`config.mk`:
```
export PLATFORM = asap7
export DESIGN_NAME = lab02_key_cond
export DESIGN_NICKNAME = d
export VERILOG_FILES = /design/src/rtl/lab02_key_cond.sv
export SDC_FILE = /design/constraint.sdc
export NUM_CORES = 1
export LEC_CHECK = 0
export ABC_AREA = 1
export BUFFER_PORTS_ARGS = -buffer_cell BUFx4_ASAP7_75t_R
export CORE_UTILIZATION = 50
export CORNER = BC
export DETAILED_ROUTE_END_ITERATION = 16
export GPL_ROUTABILITY_DRIVEN = 0
export PLACE_DENSITY = 0.82
export SLEW_MARGIN = 20
export SYNTH_ARGS = -nofsm -noshare
export SYNTH_HDL_FRONTEND = slang
export SYNTH_SLANG_ARGS = --single-unit
```
`constraint.sdc`:
```
# times in ps, capacitances in fF
create_clock -name clk -period 306 [get_ports clk]
set_clock_uncertainty 20 [all_clocks]
set_input_delay 61.2 -clock clk [delete_from_list [all_inputs] [get_ports clk]]
set_output_delay 61.2 -clock clk [all_outputs]
set_load 5 [all_outputs]
```
`src/rtl/lab02_key_cond.sv`:
```
// lab02_key_cond: conditions four raw push-buttons for the lab02_wave lock.
// Each button is synchronised, debounced and edge-detected; a small FSM
// accepts one key per press and emits a single-cycle one-hot strobe.
// A press of two or more keys in the same cycle raises multi_err.
// After any accepted or rejected press, a new key is taken only once
// every key has been released.

module lab02_key_cond #(
    parameter int DEBOUNCE_CYCLES = 4,
    parameter int CNT_W           = 3
) (
    input  logic       clk,
    input  logic       clean,
    input  logic [3:0] btn,
    output logic       X0,
    output logic       X1,
    output logic       X2,
    output logic       X3,
    output logic       key_valid,
    output logic [1:0] key_code,
    output logic       multi_err
);

    // A level change is accepted on the cycle the counter would reach
    // DEBOUNCE_CYCLES, which is the cycle where it already holds this value.
    localparam logic [CNT_W-1:0] CNT_LAST = CNT_W'(DEBOUNCE_CYCLES - 1);
    localparam logic [CNT_W-1:0] CNT_ONE  = CNT_W'(1);

    typedef enum logic {
        IDLE,
        HELD
    } state_t;

    state_t           state;
    state_t           state_nxt;

    logic [3:0]       s1;
    logic [3:0]       s2;
    logic [3:0]       db;
    logic [3:0]       db_q;
    logic [3:0]       rise;
    logic [CNT_W-1:0] cnt [4];
    logic [2:0]       rise_cnt;
    logic [1:0]       rise_code;

    logic [3:0]       x_nxt;
    logic             valid_nxt;
    logic [1:0]       code_nxt;
    logic             merr_nxt;

    logic [3:0]       x_q;
    logic             valid_q;
    logic [1:0]       code_q;
    logic             merr_q;

    // Number of bits set in a 4-bit vector.
    function automatic logic [2:0] popcount4(input logic [3:0] v);
        logic [2:0] sum;
        sum = '0;
        for (int unsigned i = 0; i < 4; i++) begin
            sum = sum + {2'b00, v[i]};
        end
        return sum;
    endfunction

    // Index of the highest set bit; only meaningful when exactly one is set.
    function automatic logic [1:0] encode4(input logic [3:0] v);
        logic [1:0] idx;
        idx = '0;
        for (int unsigned i = 0; i < 4; i++) begin
            if (v[i]) begin
                idx = 2'(i);
            end
        end
        return idx;
    endfunction

    // Two-flop synchroniser for the asynchronous button inputs.
    always_ff @(posedge clk) begin
        if (!clean) begin
            s1 <= '0;
            s2 <= '0;
        end else begin
            s1 <= btn;
            s2 <= s1;
        end
    end

    // Per-bit debounce: db follows s2 only after the change has persisted.
    always_ff @(posedge clk) begin
        if (!clean) begin
            db <= '0;
            for (int unsigned i = 0; i < 4; i++) begin
                cnt[i] <= '0;
            end
        end else begin
            for (int unsigned i = 0; i < 4; i++) begin
                if (s2[i] == db[i]) begin
                    cnt[i] <= '0;
                end else if (cnt[i] == CNT_LAST) begin
                    cnt[i] <= '0;
                    db[i]  <= ~db[i];
                end else begin
                    cnt[i] <= cnt[i] + CNT_ONE;
                end
            end
        end
    end

    // Delayed copy of the debounced levels for rising-edge detection.
    always_ff @(posedge clk) begin
        if (!clean) begin
            db_q <= '0;
        end else begin
            db_q <= db;
        end
    end

    // Rising edges of the debounced levels and their summary.
    always_comb begin
        rise      = db & ~db_q;
        rise_cnt  = popcount4(rise);
        rise_code = encode4(rise);
    end

    // FSM state register.
    always_ff @(posedge clk) begin
        if (!clean) begin
            state <= IDLE;
        end else begin
            state <= state_nxt;
        end
    end

    // FSM next state: any press leaves IDLE, full release leaves HELD.
    always_comb begin
        state_nxt = state;
        case (state)
            IDLE: begin
                if (rise_cnt != 3'd0) begin
                    state_nxt = HELD;
                end
            end
            HELD: begin
                if (db == 4'b0000) begin
                    state_nxt = IDLE;
                end
            end
            default: state_nxt = IDLE;
        endcase
    end

    // FSM outputs: next values of the registered strobes.
    always_comb begin
        x_nxt     = '0;
        valid_nxt = 1'b0;
        code_nxt  = '0;
        merr_nxt  = 1'b0;
        if (state == IDLE) begin
            if (rise_cnt == 3'd1) begin
                x_nxt     = rise;
                valid_nxt = 1'b1;
                code_nxt  = rise_code;
            end else if (rise_cnt >= 3'd2) begin
                merr_nxt  = 1'b1;
            end
        end
    end

    // Output registers; every strobe lasts one cycle since the FSM leaves IDLE.
    always_ff @(posedge clk) begin
        if (!clean) begin
            x_q     <= '0;
            valid_q <= 1'b0;
            code_q  <= '0;
            merr_q  <= 1'b0;
        end else begin
            x_q     <= x_nxt;
            valid_q <= valid_nxt;
            code_q  <= code_nxt;
            merr_q  <= merr_nxt;
        end
    end

    assign X0        = x_q[0];
    assign X1        = x_q[1];
    assign X2        = x_q[2];
    assign X3        = x_q[3];
    assign key_valid = valid_q;
    assign key_code  = code_q;
    assign multi_err = merr_q;

endmodule

```
==> results of run 1 <==
## layer usage
metal  GRT usage  part of all wire  vias up
M2        0.0819              0.39      509
M6             0                 0        0
M1             -                 -      455
M4        0.0312             0.083        6
M5        0.0189             0.023        0
M3        0.0974              0.50       28
M7             0                 0        -
## synth_stat cells (all sizes together), types with 2 or more instances
cell / number
DFFHQN: 37
INV: 30
NOR2: 28
NAND2: 12
AND2: 9
AOI21: 9
OA21: 5
BUF: 4
XNOR2: 4
OAI21: 2
OR2: 2
## how the worst max path moves through the flow
stage | endpoint | slack (ps) | depth (start not counted)
after global routing | key_code[0] | 66 | 8
after floorplan | x_q[3] | 86 | 8
after global placement | x_q[3] | 80 | 8
final | x_q[3] | 76 | 8
after detailed placement | key_code[1] | 72 | 8
after CTS | x_q[3] | 75 | 8
## flip-flops by register name, summed over array words and instances (netlist names)
signal     count
cnt           12
db             4
db_q           4
key_code       2
key_valid      1
multi_err      1
s1             4
s2             4
state          1
x_q            4
## final cells by class
class                      count  area, um^2
fill                         198        15.9
multi-input combinational     76        7.87
clock buffer                   7       0.554
tap                           46        1.34
timing repair buffer          13        1.33
inverter                      30        1.36
sequential                    37        10.8
clock inverter                 1      0.0729
## per-stage QoR
step | util | hold slack (ps) | std cells
after floorplan | - | 12.7 | 147
after global placement | 0.578 | 13.1 | 202
after CTS | 0.594 | 14.2 | 210
after detailed placement | 0.578 | 13.5 | 202
after global routing | 0.594 | 14.8 | 210
final | 0.594 | 13.6 | 210
## cells by family (layout without fill, tap and decap cells)
kind of cell / Yosys count / count (layout)
flip-flops: 37 / 37
AO/OA/AOI/OAI: 17 / 17
AND/OR/NAND/NOR: 54 / 54
buffers and inverters: 34 / 51
adder cells (fa/ha/maj): 1 / 1
XOR/XNOR: 4 / 4
## where the power goes
part / leakage (nW) / internal (mW) / total (mW) / switching, mW
sequential: 6.07 / 0.183 / 0.185 / 0.00176
combinational: 7.41 / 0.00544 / 0.0111 / 0.00561
clock: 0.397 / 0.0358 / 0.0956 / 0.0598
==> impl_metrics.toml, run 1 <==
[critical_path]
worstSetupStartpointType = "register"
crit-reg2reg-capture = "x_q[3]"
cpPeakStageDelay_ps = 54
path_cells = "INVx1 -> NAND2x1 -> INVx1 -> FAx1 -> INVx1 -> AOI21x1 -> NAND3x2 -> NOR2x1"
r2r_setup_slack_ps = 76
rr_startpoint = "db[3]"
crit_path_end_kind = "register"
cp_data_required_time_ps = 316
critical-path-slowest-cell = "DFFHQNx1"
r2r_cells = 8
cp_common_cell = "INVx1"
worst_ep_arrival_time_ps = 240
path_class = "reg2reg"
critical_path_peak_fanout = 6
path_delay_family = "flip-flops"
timing.critical_path.buf_inv = 3
cp-startpoint = "db[3]"

[clocking]
cts.reportedPaths.clkPinSlew_ps = 25
cts_buffer_depth = 2
cts_setup_buffers = 0
root_buffer_selected_by_cts = "BUFx2"
worstSkewPairLatency_ps = 38
cts-buffers-inserted = 5
tritoncts_clock_tree = "built"
cts_hold_repair.buffers = 0
post_cts.resized_instances = 0
h-tree-depth = 2
tritoncts_num_sinks = 37

[timing]
timing_worst_slew_pin_value_ps = 66.7
timing_hold_violations_final = 0
grt_setup_unrepaired = "false"
layout_setup_ws_ps = 75.7
max-slew-margin-rel = 0.792
max_clock_freq_mhz = 4340
drv_slew = 0
final_period_minus_worst_setup_slack_ps = 230
final_period_util = 0.753
timing.setup.tns_ps = 0
finalSetupViolations = 0

[synthesis]
main_combinational_cell_family_by_area_after_synthesis = "simple AND/OR/NAND/NOR gates"
synth.top_cell.area_share = 0.527
syn-instance-count = 147
synth_unique_cells = 23
synth_top_area_cell = "DFFHQNx1"
syn_avg_cell_area_um2 = 0.139
synthesis.nets = 154
yosys.area_share.simple = 0.248
yosys.area_share.adder = 0.00998
synth_compound_gate_area_share = 0.0948
post_synth_instance_area_um2 = 20.5
synth.top_cells.by_area = "DFFHQNx1 53%, NOR2x1 12%, INVx1 6.0%"
post_synth_xor_area_fraction = 0.0321
asyncSetResetFlopFracSynth = 0
ff_latch_count_synth = 37
postSynth.topFlopCell = "DFFHQNx1"
synth-seq-area-share = 0.527
synth_warnings = 1

[floorplan]
fp.dieH_um = 8.40
die-area_um2 = 70.5
start_util = 0.521
die_x_um = 8.40
placement_rows = 23
core_region_area_um2 = 39.2
pin_count = 14

[global_routing]
number_of_global_route_vias_before_repair = 1078
groute.usage.overall = 0.0467
grt_pass1_wl_um = 401
grt_overflow_total = 0
grt_start_max_net_pins = 18

[layout]
layout.cells.most_common_list = "37 x DFFHQNx1, 28 x INVx1, 27 x NOR2x1"
area.growth.synth_to_final_pct = 14.0
finalInstanceArea_um2 = 23.3
final_common_cell = "DFFHQNx1"
layout-drive-gt1-share = 0.280
nets = 170
number_of_inserted_diodes = 0

[pwr]
power_density_nw_per_um2 = 12500
worst_ir_drop_vdd_v = 0.00352
post-layout-total-power_mw = 0.291
standby_leakage_power_nw = 13.9

[hold_path]
hold_start = "s1[3]"
worstHoldPathCells = 1
hold-path-endpoint = "s2[3]"
timing.hold.worst.class = "reg2reg"

[placed_design]
dpl_worst_slack_ps = 72.0
placement.io_buffers = 13
placed_area_um2 = 22.7
post-dp-hpwl_um = 177

[routing]
remaining_drc_errors = 0
finalWirelength_um = 217
avgViaCountPerCell = 4.75
avgRoutedWirePerCell_um = 1.03
drt-pass1-iter-count = 3
m3_wirelength_um = 108
routed-wl-m4_um = 18
wl_m2_um = 84
routed-via-count = 998
detailedRoute.firstIterationViolations = 19
detail-route-antenna-nets = 0

[run]
drv_cap = 0

[run_status]
run_status = "finished clean"
No activity file was read; power rests on OpenSTA's default activity.
==> run 2, diff against run 1 <==
--- a/config.mk
+++ b/config.mk
@@ -11,7 +11,7 @@
 export CORNER = BC
 export DETAILED_ROUTE_END_ITERATION = 16
 export GPL_ROUTABILITY_DRIVEN = 0
-export PLACE_DENSITY = 0.82
+export PLACE_DENSITY = 0.84
 export SLEW_MARGIN = 20
 export SYNTH_ARGS = -nofsm -noshare
 export SYNTH_HDL_FRONTEND = slang
==> constraint.sdc (replaced) <==
# times in ps, capacitances in fF
create_clock -name clk -period 190 [get_ports clk]
set_clock_uncertainty 20 [all_clocks]
set_input_delay 38 -clock clk [delete_from_list [all_inputs] [get_ports clk]]
set_output_delay 38 -clock clk [all_outputs]
set_load 5 [all_outputs]
==> run 2 against run 1 <==
The flow now finishes with violations (setup timing). Final cell count up 9.0%. Sequential share of layout area fell by 4.1 points. Critical path type unchanged. Sequential cell count is the same. Largest power group unchanged. Non-clock buffer count up 19. Count of clock-buffer cells in the layout rose by 1. Clock power grew to 2.9 times the previous value. First-iteration DRC count shrank 68%.
==> impl_metrics.toml, run 2 (same netlist as run 1, synthesis figures left out) <==
[run_status]
run_status = "finished with violations"
violations = "setup timing"

[clocking]
h-tree-depth = 2
root_buffer_selected_by_cts = "BUFx2"
worstSkewPairLatency_ps = 39
cts-buffers-inserted = 5
cts.reportedPaths.clkPinSlew_ps = 26
tritoncts_clock_tree = "built"
tritoncts_num_sinks = 37
cts_buffer_depth = 2

[timing]
timing_hold_violations_final = 0
timing_worst_slew_pin_value_ps = 60.8
timing.hold.ws_ps = 11.4
final_period_util = 1.03
grt_setup_unrepaired = "true"
finalSetupViolations = 7
max-slew-margin-rel = 0.810
timing.setup.tns_ps = -26.1
final_period_minus_worst_setup_slack_ps = 195
drv_slew = 0
max_clock_freq_mhz = 5130
layout_setup_ws_ps = -4.92

[placed_design]
post-dp-hpwl_um = 190
placement.io_buffers = 13
placed_area_um2 = 23.6
dpl_worst_slack_ps = -18.2

[layout]
largest_register_ff_count = 12
finalInstanceArea_um2 = 25.6
area.growth.synth_to_final_pct = 25.3
layout-drive-gt1-share = 0.388
layout.cells.most_common_list = "36 x DFFHQNx1, 27 x NOR2x1, 24 x INVx1"
nets = 189
final_common_cell = "DFFHQNx1"
number_of_inserted_diodes = 0
filler_cell_count = 208
register_with_the_most_flip_flops = "cnt"

[pwr]
power.internal_mw = 0.483
post-layout-total-power_mw = 0.597
worst_ir_drop_vdd_v = 0.00634
switchingPower_mw = 0.114
sequentialPowerShare = 0.498
fraction_of_power_spent_switching_nets = 0.191
share_comb_of_total_power = 0.038
standby_leakage_power_nw = 16.7
power_density_nw_per_um2 = 23300
share_clk_of_total_power = 0.464

[floorplan]
die_x_um = 8.40
start_util = 0.521
core_region_area_um2 = 39.2
fp.dieH_um = 8.40
pin_count = 14
placement_rows = 23
die-area_um2 = 70.5

[global_routing]
number_of_global_route_vias_before_repair = 1129
groute.usage.overall = 0.0517
grt_pass1_wl_um = 445
grt_start_max_net_pins = 16
grt_overflow_total = 0

[critical_path]
critical_path_peak_fanout = 6
worst_ep_arrival_time_ps = 213
worstSetupStartpointType = "register"
crit_path_end_kind = "register"
path_class = "reg2reg"
cp_data_required_time_ps = 208
r2r_cells = 9

[routing]
drt-pass1-iter-count = 2
remaining_drc_errors = 0
detailedRoute.firstIterationViolations = 6
routed-via-count = 1094
finalWirelength_um = 248
detail-route-antenna-nets = 0
avgRoutedWirePerCell_um = 1.08
avgViaCountPerCell = 4.78

[run]
drv_cap = 0

[hold_path]
worstHoldPathCells = 3
timing.hold.worst.class = "in2reg"
## run 2: per-stage QoR
step / utilization / instances
floorplan: - / 147
global placement: 0.601 / 211
detailed placement: 0.601 / 211
CTS: 0.653 / 229
global route: 0.653 / 229
finish: 0.653 / 229
## run 2: path summary, 6_finish.rpt
check	startpoint	to	slack, ps
max	db_q[1]	x_q[0]	-5
min	clean	s1[0]	11
max reg2reg	db_q[1]	x_q[0]	-5
min reg2reg	s1[3]	s2[3]	14
## run 2: timing repair
action | in CTS | in global routing
endpoints found under the hold margin | 4 | 0
endpoints found under the setup margin | 8 | 8
hold buffers | 8 | 0
pin swaps | 8 | 7
setup buffers | 2 | 0
resized for setup | 1 | 0
## run 2: metal layers
metal	routed length, um	vias up	track usage
M2	80	569	0.0866
M4	21	5	0.0306
M3	141	27	0.114
M1	-	493	-
M7	0	-	0
M5	5	0	0.0208
M6	0	0	0
## run 2: layout make-up
class                   instances  area [um^2]  area share
multi-input cells              76         7.93       0.309
inverters                      30         1.41      0.0552
clock buffers                   8         1.27      0.0495
well taps                      46         1.34      0.0523
repair buffers                 32         2.87       0.112
flip-flops and latches         37         10.8       0.422
## run 2: worst max-delay path, stage by stage, from the launching register on
cell and delay (ps):
DFFHQNx1 39, INVx1 8, OR2x2 19, INVx2 7
FAx1 28, BUFx3 18, INVx2 5, AOI21x1 13
NAND3x2 25, NOR2x1 10
## run 2: power groups by stage
stage          clock, mW  combinational [mW]  sequential (mW)
2_1_floorplan          0              0.0136            0.309
3_3_place_gp           0              0.0182            0.309
3_5_place_dp           0              0.0186            0.309
4_1_cts            0.279              0.0222            0.298
5_1_grt            0.287              0.0233            0.298
6_report           0.277              0.0224            0.298
